==> config.mk <==
export PLATFORM = ihp-sg13g2
export DESIGN_NAME = io_poll_master
export DESIGN_NICKNAME = d
export VERILOG_FILES = /design/src/rtl/io_map_pkg.sv /design/src/rtl/btn_debounce.sv /design/src/rtl/io_poll_master.sv
export SDC_FILE = /design/constraint.sdc
export NUM_CORES = 1
export LEC_CHECK = 0
export BUFFER_PORTS_ARGS = -buffer_cell sg13g2_buf_2
export CAP_MARGIN = 10
export CORE_MARGIN = 24
export CORE_UTILIZATION = 43
export DETAILED_ROUTE_END_ITERATION = 7
export PLACE_DENSITY = 0.63
export SLEW_MARGIN = 20
export SYNTH_ARGS = -nofsm -noshare
export SYNTH_HDL_FRONTEND = slang
export SYNTH_SLANG_ARGS = --single-unit
==> constraint.sdc <==
create_clock -name clk_i -period 1.81 [get_ports clk_i]
set_clock_uncertainty 0.05 [all_clocks]
set_input_delay 0.0905 -clock clk_i [delete_from_list [all_inputs] [get_ports clk_i]]
set_output_delay 0.0905 -clock clk_i [all_outputs]
set_load 0.02 [all_outputs]
==> src/rtl/io_map_pkg.sv <==
// -----------------------------------------------------------------------------
// io_map_pkg
// Shared IO map for the poll master and the IO responder: the bus addresses of
// the switch, button, LED and seven-segment digit registers, the field widths
// carried on the bus, and the poll FSM state encoding.
// -----------------------------------------------------------------------------
package io_map_pkg;

    localparam logic [31:0] SWITCH_ADDR = 32'hFFFF_F070;
    localparam logic [31:0] BUTTON_ADDR = 32'hFFFF_F078;
    localparam logic [31:0] LED_ADDR    = 32'hFFFF_F060;
    localparam logic [31:0] DIGIT_ADDR  = 32'hFFFF_F000;

    localparam int SW_W  = 24;  // switch bits carried in rdata[23:0]
    localparam int BTN_W = 5;   // button bits carried in rdata[4:0]

    typedef enum logic [2:0] {
        ST_IDLE   = 3'd0,
        ST_RD_SW  = 3'd1,
        ST_RD_BTN = 3'd2,
        ST_WR_LED = 3'd3,
        ST_WR_DIG = 3'd4
    } poll_state_e;

endpackage

==> src/rtl/btn_debounce.sv <==
// -----------------------------------------------------------------------------
// btn_debounce
// Per-bit debouncer for the 5 push buttons. Each bit keeps its last DEBOUNCE_N
// samples; the debounced level moves to the sampled value only when all of
// those samples agree. Samples are taken only on cycles with sample_i=1.
//
// Ports
//   clk_i     clock, rising edge
//   rst_i     synchronous active-high reset (clears history and levels)
//   sample_i  take one sample of btn_i this cycle
//   btn_i     raw button levels
//   btn_db_o  debounced levels
//   rise_o    one-cycle pulse, the cycle after a sample, when any debounced
//             bit went 0->1 on that sample
// DEBOUNCE_N must lie in 2..8.
// -----------------------------------------------------------------------------
module btn_debounce
    import io_map_pkg::*;
#(
    parameter int DEBOUNCE_N = 4
) (
    input  logic             clk_i,
    input  logic             rst_i,
    input  logic             sample_i,
    input  logic [BTN_W-1:0] btn_i,
    output logic [BTN_W-1:0] btn_db_o,
    output logic             rise_o
);

    logic [BTN_W-1:0][DEBOUNCE_N-1:0] hist_q;
    logic [BTN_W-1:0][DEBOUNCE_N-1:0] hist_next;
    logic [BTN_W-1:0]                 db_q;
    logic [BTN_W-1:0]                 db_next;

    // NOTE: every always_comb output gets a default before any branch, so no
    // path can leave it unassigned and infer a latch.
    always_comb begin
        hist_next = hist_q;
        db_next   = db_q;
        for (int b = 0; b < BTN_W; b++) begin
            hist_next[b] = {hist_q[b][DEBOUNCE_N-2:0], btn_i[b]};
            if (&hist_next[b]) begin
                db_next[b] = 1'b1;
            end else if (~|hist_next[b]) begin
                db_next[b] = 1'b0;
            end
        end
    end

    // NOTE: state registers use non-blocking assignments so every flop samples
    // the pre-edge values, independent of statement order.
    always_ff @(posedge clk_i) begin
        if (rst_i) begin
            hist_q <= '0;
            db_q   <= '0;
            rise_o <= 1'b0;
        end else begin
            rise_o <= 1'b0;
            if (sample_i) begin
                hist_q <= hist_next;
                db_q   <= db_next;
                // Several bits rising together still make a single event.
                rise_o <= |(db_next & ~db_q);
            end
        end
    end

    assign btn_db_o = db_q;

endmodule

==> src/rtl/io_poll_master.sv <==
// -----------------------------------------------------------------------------
// io_poll_master
// Periodically polls the switch and button registers of an IO responder,
// mirrors the switches onto the LEDs, debounces the buttons and, on each
// accepted press, bumps a press counter and writes it to the digit display.
//
// Ports
//   clk_i         clock, rising edge
//   rst_i         synchronous active-high reset
//   enable_i      poll enable (an in-flight poll always completes)
//   dram_addr_o   bus address
//   dram_we_o     bus write strobe, one cycle per write
//   dram_wdata_o  bus write data
//   dram_rdata_i  bus read data, combinational for the current address
//   busy_o        FSM is not idle
//   press_o       one-cycle pulse with the digit write of a press event
//   btn_db_o      debounced button levels
//   press_cnt_o   accepted press count
// POLL_DIV (>= 8) is the number of clk_i cycles between poll starts.
// -----------------------------------------------------------------------------
module io_poll_master
    import io_map_pkg::*;
#(
    parameter int POLL_DIV   = 100000,
    parameter int DEBOUNCE_N = 4
) (
    input  logic             clk_i,
    input  logic             rst_i,
    input  logic             enable_i,
    output logic [31:0]      dram_addr_o,
    output logic             dram_we_o,
    output logic [31:0]      dram_wdata_o,
    input  logic [31:0]      dram_rdata_i,
    output logic             busy_o,
    output logic             press_o,
    output logic [BTN_W-1:0] btn_db_o,
    output logic [31:0]      press_cnt_o
);

    localparam int DIV_W = $clog2(POLL_DIV);

    logic [DIV_W-1:0] div_q;
    logic             tick;
    poll_state_e      state_q;
    logic [SW_W-1:0]  sw_q;
    logic [31:0]      press_cnt_q;
    logic             press_evt;
    logic [7:0]       rdata_unused;

    // Only the switch and button fields of the read data are meaningful.
    assign rdata_unused = dram_rdata_i[31:24];

    // Poll divider: counts while enabled, is held at zero while disabled.
    assign tick = enable_i && (div_q == DIV_W'(POLL_DIV - 1));

    always_ff @(posedge clk_i) begin
        if (rst_i || !enable_i || tick) begin
            div_q <= '0;
        end else begin
            div_q <= div_q + DIV_W'(1);
        end
    end

    // Samples rdata while the RD_BTN address is on the bus; press_evt is
    // therefore valid during WR_LED.
    btn_debounce #(
        .DEBOUNCE_N (DEBOUNCE_N)
    ) u_btn_debounce (
        .clk_i    (clk_i),
        .rst_i    (rst_i),
        .sample_i (state_q == ST_RD_BTN),
        .btn_i    (dram_rdata_i[BTN_W-1:0]),
        .btn_db_o (btn_db_o),
        .rise_o   (press_evt)
    );

    // Bus outputs are registered together with the state, so each state's
    // address/strobe/data are presented for exactly the cycle spent there.
    always_ff @(posedge clk_i) begin
        if (rst_i) begin
            state_q      <= ST_IDLE;
            sw_q         <= '0;
            press_cnt_q  <= '0;
            press_o      <= 1'b0;
            dram_addr_o  <= '0;
            dram_we_o    <= 1'b0;
            dram_wdata_o <= '0;
        end else begin
            press_o      <= 1'b0;
            dram_addr_o  <= '0;
            dram_we_o    <= 1'b0;
            dram_wdata_o <= '0;
            unique case (state_q)
                ST_IDLE: begin
                    // A tick arriving outside IDLE is simply not seen here.
                    if (tick) begin
                        state_q     <= ST_RD_SW;
                        dram_addr_o <= SWITCH_ADDR;
                    end
                end
                ST_RD_SW: begin
                    sw_q        <= dram_rdata_i[SW_W-1:0];
                    state_q     <= ST_RD_BTN;
                    dram_addr_o <= BUTTON_ADDR;
                end
                ST_RD_BTN: begin
                    state_q      <= ST_WR_LED;
                    dram_addr_o  <= LED_ADDR;
                    dram_we_o    <= 1'b1;
                    dram_wdata_o <= {8'h00, sw_q};
                end
                ST_WR_LED: begin
                    if (press_evt) begin
                        state_q      <= ST_WR_DIG;
                        dram_addr_o  <= DIGIT_ADDR;
                        dram_we_o    <= 1'b1;
                        dram_wdata_o <= press_cnt_q + 32'd1;
                        press_cnt_q  <= press_cnt_q + 32'd1;
                        press_o      <= 1'b1;
                    end else begin
                        state_q <= ST_IDLE;
                    end
                end
                ST_WR_DIG: begin
                    state_q <= ST_IDLE;
                end
                default: begin
                    state_q <= ST_IDLE;
                end
            endcase
        end
    end

    assign busy_o      = (state_q != ST_IDLE);
    assign press_cnt_o = press_cnt_q;

endmodule
==> out/metrics.cfg, run 1 <==
[die]
nWellTaps = 0
io_pins = 139
core_mm2 = 0.0271
die_x_um = 215
start_util = 0.443
die_height_um = 215
dieArea_mm2 = 0.0462
rows = 43

[worst_hold_path]
hp-class = in2reg
holdPathStages = 4
holdPathEnd = sw_q[15]
hold_start = dram_rdata_i[15]

[clocking]
cts_tree = done
cts_resized = 0
clk_pin_slew_ns = 0.03
clock_latency_ns = 0.37
clockBufferDepth = 3
root_buffer = buf_8
cts_max_level = 5
cts.sinks = 135
cts-buffers-inserted = 49

[setup_path]
worstPathRequired_ns = 2.00
r2r-start = press_cnt_o[9]
r2r-end = press_cnt_o[24]
setup.worst_path.start = press_cnt_o[9]
worstSetupEndpointType = flip-flop
cp_top_family = simple AND/OR/NAND/NOR gates
worstPathArrival_ns = 1.78
r2r_slack_ns = 0.22
path_common_cell = nand4_1
cp_cell_sequence = nand4_1 > nor4_2 > buf_1 > nand4_1 > xor2_1 > nor2_1
max_stage_delay_ns = 0.35
worstPathMaxFanout = 6
ff2ff_path_depth = 6
slowest_stage = nor4_2
critPathKind = reg2reg
cp_num_buf_inv = 1
cp-start-kind = flip-flop

[sta]
fin_setup_tns_ns = 0
drv_slew = 0
fmax_mhz = 629
setup_violations = 0
tightest_slew_ns = 0.332
relSlewSlack = 0.868
layout_worst_path_cycle_share = 0.878
hold_violations = 0
fin_ws_ns = 0.221
post-route-min-period_ns = 1.59
rsz0062_at_grt = no
holdWs_ns = 0.217
drv_fanout = 1

[yosys]
synth-seq-area-share = 0.552
syn_inst = 707
synth-seq-cells = 135
synth_cell_types = 31
yosysWarningCount = 1
syn_area_mm2 = 0.0120
synth.avg_cell_area_um2 = 17.0

[place]
placedCellCount = 951
dpl_cell_area_mm2 = 0.0139
pre_cts_ws_ns = 0.186
gp_congestion = 0.548
portBuffers = 122
dp_hpwl_um = 18000

[run_status]
status = complete, but fails checks
violations = max-fanout violations

[routing]
route.metal4.wl_um = 235
num_vias = 5224
metal3_length_um = 11200
routed_via_density = 5.05
final_antenna_net_count = 0
wl_per_cell_um = 22.8
wl_metal2_um = 12100
dr.first_iter.drc_count = 198
wirelength_um = 23600
drtPass1Iterations = 5
drc = 0

[grt]
grt-ovfl-total = 0
grt_use_total = 0.0685
grt_start_max_net_pins = 17
antenna_found_initial = 0
grt_pass1_vias = 5594
grt_pass1_wl_um = 35900

[finish]
stdcell_area_mm2 = 0.0158
area_growth_pct = 32.2
fin_util = 0.585
antenna_cells = 0
fin_nets = 1064
layout_common_cells = dfrbpq_1 (135), tiehi (135), buf_2 (129)
drive_gt1_frac = 0.176
final_cells = 1034

[power_and_ir_drop]
leakagePower_nw = 791
ir_drop_mv = 10.1
power_mw = 7.88
pwr_density_cell_mw_per_mm2 = 497

[run]
max_cap_viol_count = 0

-- worst max path at each step --
| stage | endpoint | slack, ns | depth (start not counted) |
|---|---|---|---|
| 2_1_floorplan | press_cnt_o[27] | 0.34 | 6 |
| 3_3_place_gp | press_cnt_o[28] | 0.25 | 6 |
| 3_5_place_dp | press_cnt_o[28] | 0.19 | 6 |
| 4_1_cts | press_cnt_o[28] | 0.17 | 6 |
| 5_1_grt | press_cnt_o[25] | 0.02 | 6 |
| 6_report | press_cnt_o[24] | 0.22 | 6 |
-- where the power goes --
part | total, mW | internal [mW] | switching (mW)
Combinational | 0.131 | 0.0544 | 0.0765
Clock | 3.70 | 2.63 | 1.07
Sequential | 4.05 | 4.05 | 0.00146
Total | 7.88 | 6.73 | 1.15
-- kinds of logic after synthesis --
logic type,after synthesis,share of synthesized area
AO/OA/AOI/OAI,78,0.0604
buffers and inverters,93,0.0677
flip-flops,135,0.552
other,2,0.00121
AND/OR/NAND/NOR,324,0.228
XOR/XNOR,75,0.0908
-- final cells by class --
cell class / count / area [um^2]
fill: 1471 / 11200
sequential: 135 / 6610
multi-input combinational: 477 / 4550
timing repair buffer: 214 / 2050
clock buffer: 49 / 1500
tie: 143 / 1040
inverter: 9 / 50.8
clock inverter: 7 / 38.1
-- layer usage --
metal	GRT usage	part of all wire	vias up
Metal1	-	-	2918
Metal2	0.161	0.51	2267
Metal3	0.118	0.48	39
Metal4	0	0.010	0
Metal5	0	0	-
-- sequential cells by signal, indices dropped and copies added (netlist names) --
name	cells
press_cnt_o	32
state_q	3
press_o	1
u_btn_debounce.hist_next	15
div_q	17
dram_we_o	1
u_btn_debounce.rise_o	1
dram_addr_o	4
u_btn_debounce.btn_db_o	5
sw_q	24
dram_wdata_o	32
-- worst reg2reg max path, delay by kind of cell (launching register included) --
family	cells	stage delay, ns
XOR/XNOR	1	0.13
buffers and inverters	1	0.19
flip-flops	1	0.25
AND/OR/NAND/NOR	4	0.85
-- cells in the mapped netlist --
| cell | n | area [um^2] |
|---|---|---|
| nor3_1 | 10 | 90.7 |
| buf_1 | 63 | 457 |
| a21oi_2 | 1 | 14.5 |
| and4_1 | 4 | 58.1 |
| tielo | 1 | 7.26 |
| nand2b_1 | 7 | 63.5 |
| inv_2 | 1 | 7.26 |
| buf_4 | 6 | 87.1 |
| nor2_1 | 79 | 573 |
| dfrbpq_1 | 135 | 6610 |
| xor2_1 | 49 | 711 |
| buf_8 | 3 | 70.8 |
| or3_1 | 4 | 50.8 |
| nand2_1 | 120 | 871 |
| tiehi | 1 | 7.26 |
| inv_1 | 8 | 43.5 |
| buf_16 | 1 | 45.4 |
| nand3b_1 | 5 | 63.5 |
| or2_1 | 8 | 72.6 |
| nor4_2 | 1 | 21.8 |
| buf_2 | 11 | 99.8 |
| and3_1 | 4 | 50.8 |
| nor2b_1 | 5 | 45.4 |
| o21ai_1 | 28 | 254 |
| a21oi_1 | 43 | 390 |
| xnor2_1 | 26 | 377 |
| nor4_1 | 10 | 109 |
| nand4_1 | 31 | 337 |
| nand3_1 | 30 | 272 |
| a22oi_1 | 6 | 65.1 |
| and2_1 | 6 | 54.4 |
-- what timing repair did --
action,4_1_cts,5_1_grt
setup buffers,0,0
endpoints found under the hold margin,41,0
hold buffers,27,0
Power figures use the tool's default switching activity.
==> run 2, diff against run 1 <==
- PLACE_DENSITY: 0.63 -> 0.66
- RECOVER_POWER: not set -> 100
==> out/metrics.cfg, run 2 (synthesis gave the netlist of run 1 again) <==
[run_status]
status = complete, but fails checks
violations = max-fanout violations

[grt]
metal4_usage = 0
grt_pass1_vias = 5404
grt_use_total = 0.0689
grt_start_max_net_pins = 17
antenna_found_initial = 0
gr-usage-metal2 = 0.170
gr-max-usage-layer = Metal2
grt-ovfl-total = 0
grt_pass1_wl_um = 36000
grt_util_metal3 = 0.112

[sta]
drv_slew = 0
tightest_slew_ns = 0.328
fmax_mhz = 638
setup_violations = 0
layout_worst_path_cycle_share = 0.867
hold_violations = 0
drv_fanout = 1
fin_setup_tns_ns = 0
holdWs_ns = 0.215
fin_ws_ns = 0.241
relSlewSlack = 0.869
post-route-min-period_ns = 1.57
rsz0062_at_grt = no

[clocking]
clk_pin_slew_ns = 0.03
cts-buffers-inserted = 49
cts.sinks = 135
cts_max_level = 5
cts_tree = done
clockBufferDepth = 3
root_buffer = buf_8
clock_latency_ns = 0.37
cts_setup_buffers = 0

[place]
pre_cts_ws_ns = 0.215
dp_hpwl_um = 17900
portBuffers = 122
gp_congestion = 0.512

[finish]
layout_common_cells = buf_1 (157), dfrbpq_1 (135), tiehi (135)
fillCellCount = 1523
final_common_cell = buf_1
fin_nets = 1059
area_growth_pct = 30.1
antenna_cells = 0
drive_gt1_frac = 0.0748

[die]
io_pins = 139
rows = 43
dieArea_mm2 = 0.0462
core_mm2 = 0.0271
die_x_um = 215
start_util = 0.443
die_height_um = 215
nWellTaps = 0

[worst_hold_path]
hp-class = in2reg
hold_start = dram_rdata_i[16]

[setup_path]
worstSetupEndpointType = flip-flop
r2r-start = press_cnt_o[8]
critPathKind = reg2reg
cp-start-kind = flip-flop
worstPathRequired_ns = 2.01
setup.worst_path.start = press_cnt_o[8]
worstPathMaxFanout = 7
worstPathArrival_ns = 1.77

[power_and_ir_drop]
power_mw = 7.89
leakagePower_nw = 793
pwr_density_cell_mw_per_mm2 = 506
ir_drop_mv = 9.09

[run]
max_cap_viol_count = 0

[routing]
wirelength_um = 23400
routed_via_density = 5.00
final_antenna_net_count = 0
drtPass1Iterations = 4
drc = 0
dr.first_iter.drc_count = 171
wl_per_cell_um = 22.7
num_vias = 5150

[run 2: worst paths after layout]
| kind | cells after the start | slack (ns) | endpoint |
|---|---|---|---|
| setup / recovery | 7 | 0.24 | press_cnt_o[17] |
| hold / removal | 4 | 0.22 | sw_q[16] |
| setup reg to reg | 7 | 0.24 | press_cnt_o[17] |
| hold reg to reg | 2 | 0.22 | dram_wdata_o[14] |
[run 2: power by group]
group          internal [mW]  switching (mW)
Clock                   2.63            1.08
Combinational         0.0553          0.0771
Sequential              4.05         0.00150
[run 2: per-layer routing]
layer   part of all wire  routed length (um)  up-vias
Metal1                 -                   -     2911
Metal3              0.45               10500       43
Metal4            0.0079                 184        2
Metal5           0.00021                   5        -
Metal2              0.54               12700     2194
[run 2: final cells by class]
type	instances	area, um^2	share of cell area
clock buffer	49	1500	0.0964
inverter	9	50.8	0.00326
tie	143	1040	0.0665
multi-input combinational	477	4550	0.291
sequential	135	6610	0.424
timing repair buffer	209	1810	0.116
clock inverter	7	38.1	0.00244
[run 2: critical path, stage by stage, from the launching register on]
cell and delay [ns]:
dfrbpq_1 0.25, nand4_1 0.27, nor4_1 0.19, buf_1 0.16, buf_1 0.16, nand4_1 0.17
xor2_1 0.13, nor2_1 0.05
[run 2: what timing repair did]
| action | 4_1_cts | 5_1_grt |
|---|---|---|
| gates resized for setup | 0 | 0 |
| setup endpoints to repair | 0 | 0 |
| hold buffers | 27 | 0 |
| endpoints found under the hold margin | 41 | 0 |
[run 2: stage by stage]
stage | instances | util | instance area, um^2
after floorplan | 848 | - | 13000
after global placement | 946 | 0.510 | 13800
after detailed placement | 946 | 0.510 | 13800
after CTS | 1029 | 0.583 | 15800
after global routing | 1029 | 0.576 | 15600
final | 1029 | 0.576 | 15600
==> run 3, diff against run 2 <==
- PLACE_DENSITY: 0.66 -> 0.73
- REMOVE_ABC_BUFFERS: not set -> 1
==> out/metrics.cfg, run 3 (synthesis gave the netlist of run 1 again) <==
[finish]
antenna_cells = 0
drive_gt1_frac = 0.0767
layout_common_cells = buf_1 (156), dfrbpq_1 (135), tiehi (135)
area_growth_pct = 30.4
final_common_cell = buf_1
final_cells = 1030
fin_nets = 1060
fin_util = 0.577
fillCellCount = 1522

[routing]
routed_via_density = 5.14
num_vias = 5293
wl_per_cell_um = 23.0
dr.first_iter.drc_count = 257
drc = 0
wirelength_um = 23700
drtPass1Iterations = 4
final_antenna_net_count = 0

[place]
placedCellCount = 947
portBuffers = 122
gp_congestion = 0.491
dp_hpwl_um = 18200

[clocking]
cts_max_level = 5
clockBufferDepth = 3
cts_tree = done
cts.sinks = 135
root_buffer = buf_8
clk_pin_slew_ns = 0.03
cts-buffers-inserted = 49
clock_latency_ns = 0.37

[run_status]
status = complete, but fails checks
violations = max-fanout violations

[setup_path]
worstSetupEndpointType = flip-flop
worstPathMaxFanout = 7
cp-start-kind = flip-flop
r2r-start = press_cnt_o[8]
worstPathArrival_ns = 1.83
worstPathRequired_ns = 2.00
r2r-end = press_cnt_o[25]
critPathKind = reg2reg
r2r_slack_ns = 0.17
ff2ff_path_depth = 6

[sta]
post-route-min-period_ns = 1.64
holdWs_ns = 0.220
fmax_mhz = 610
drv_slew = 0
relSlewSlack = 0.836
drv_fanout = 1
tightest_slew_ns = 0.412
rsz0062_at_grt = no
hold_violations = 0
setup_violations = 0
layout_worst_path_cycle_share = 0.906

[die]
die_height_um = 215
nWellTaps = 0
dieArea_mm2 = 0.0462
io_pins = 139
start_util = 0.443
die_x_um = 215
rows = 43
core_mm2 = 0.0271

[grt]
grt-ovfl-total = 0
grt_util_metal3 = 0.104
gr-usage-metal2 = 0.187
antenna_found_initial = 0
gr-max-usage-layer = Metal2
metal4_usage = 0
grt_pass1_vias = 5421
grt_pass1_wl_um = 36700
grt_start_max_net_pins = 17
grt_use_total = 0.0704

[power_and_ir_drop]
p_seq_frac = 0.513
pwr-share-comb = 0.017
p_int_mw = 6.73
leakagePower_nw = 790
netSwitchingFraction = 0.147
power.net_switching_mw = 1.16
ir_drop_mv = 10.7
pwr_density_cell_mw_per_mm2 = 505
clock_power_share = 0.470

[worst_hold_path]
holdPathStages = 4
hold_start = dram_rdata_i[21]
holdPathEnd = sw_q[21]
hp-class = in2reg

[run]
max_cap_viol_count = 0

-- run 3: metrics by stage --
step / setup slack [ns] / total power, mW / TNS [ns] / area, um^2
after floorplan: -0.271 / 4.12 / -3.23 / 12200
after global placement: 0.213 / 4.17 / 0 / 13900
after detailed placement: 0.161 / 4.17 / 0 / 13900
after CTS: 0.119 / 7.92 / 0 / 15800
after global routing: 0.0121 / 8.11 / 0 / 15600
final: 0.171 / 7.89 / 0 / 15600
-- run 3: cell type report --
class | instances | area [um^2] | area share
clock inverter | 7 | 38.1 | 0.00244
clock buffer | 49 | 1500 | 0.0962
sequential | 135 | 6610 | 0.423
multi-input combinational | 477 | 4550 | 0.291
inverter | 9 | 50.8 | 0.00325
tie | 143 | 1040 | 0.0664
timing repair buffer | 210 | 1840 | 0.118
-- run 3: per-layer routing --
layer	vias to the layer above	wire length, um
Metal4	0	451
Metal1	2914	-
Metal5	-	0
Metal2	2294	13600
Metal3	85	9660
-- run 3: worst max path at each step --
stage	startpoint	endpoint	slack, ns
final	press_cnt_o[8]	press_cnt_o[25]	0.17
after global routing	press_cnt_o[8]	press_cnt_o[20]	0.01
after CTS	press_cnt_o[8]	press_cnt_o[25]	0.12
after detailed placement	press_cnt_o[8]	press_cnt_o[27]	0.16
after global placement	press_cnt_o[8]	press_cnt_o[24]	0.21
after floorplan	press_cnt_o[0]	press_cnt_o[27]	-0.27
-- run 3: power by group through the flow --
stage                     combinational [mW]  clock (mW)  sequential, mW
after floorplan                       0.0436           0            4.08
after global placement                0.0917           0            4.08
after detailed placement              0.0923           0            4.08
after CTS                              0.127        3.75            4.05
after global routing                   0.148        3.91            4.04
final                                  0.132        3.71            4.05
-- run 3: worst max-delay path: stages, from the launching register on --
cell	delay [ns]
dfrbpq_1	0.27
nand4_1	0.29
nor4_2	0.39
buf_8	0.18
nand4_1	0.14
xor2_1	0.13
nor2_1	0.06
-- run 3: timing repair --
item,CTS,global route
hold buffers,27,0
hold endpoints to repair,42,0
resized for setup,0,0
endpoints found under the setup margin,0,1
setup buffers,0,0
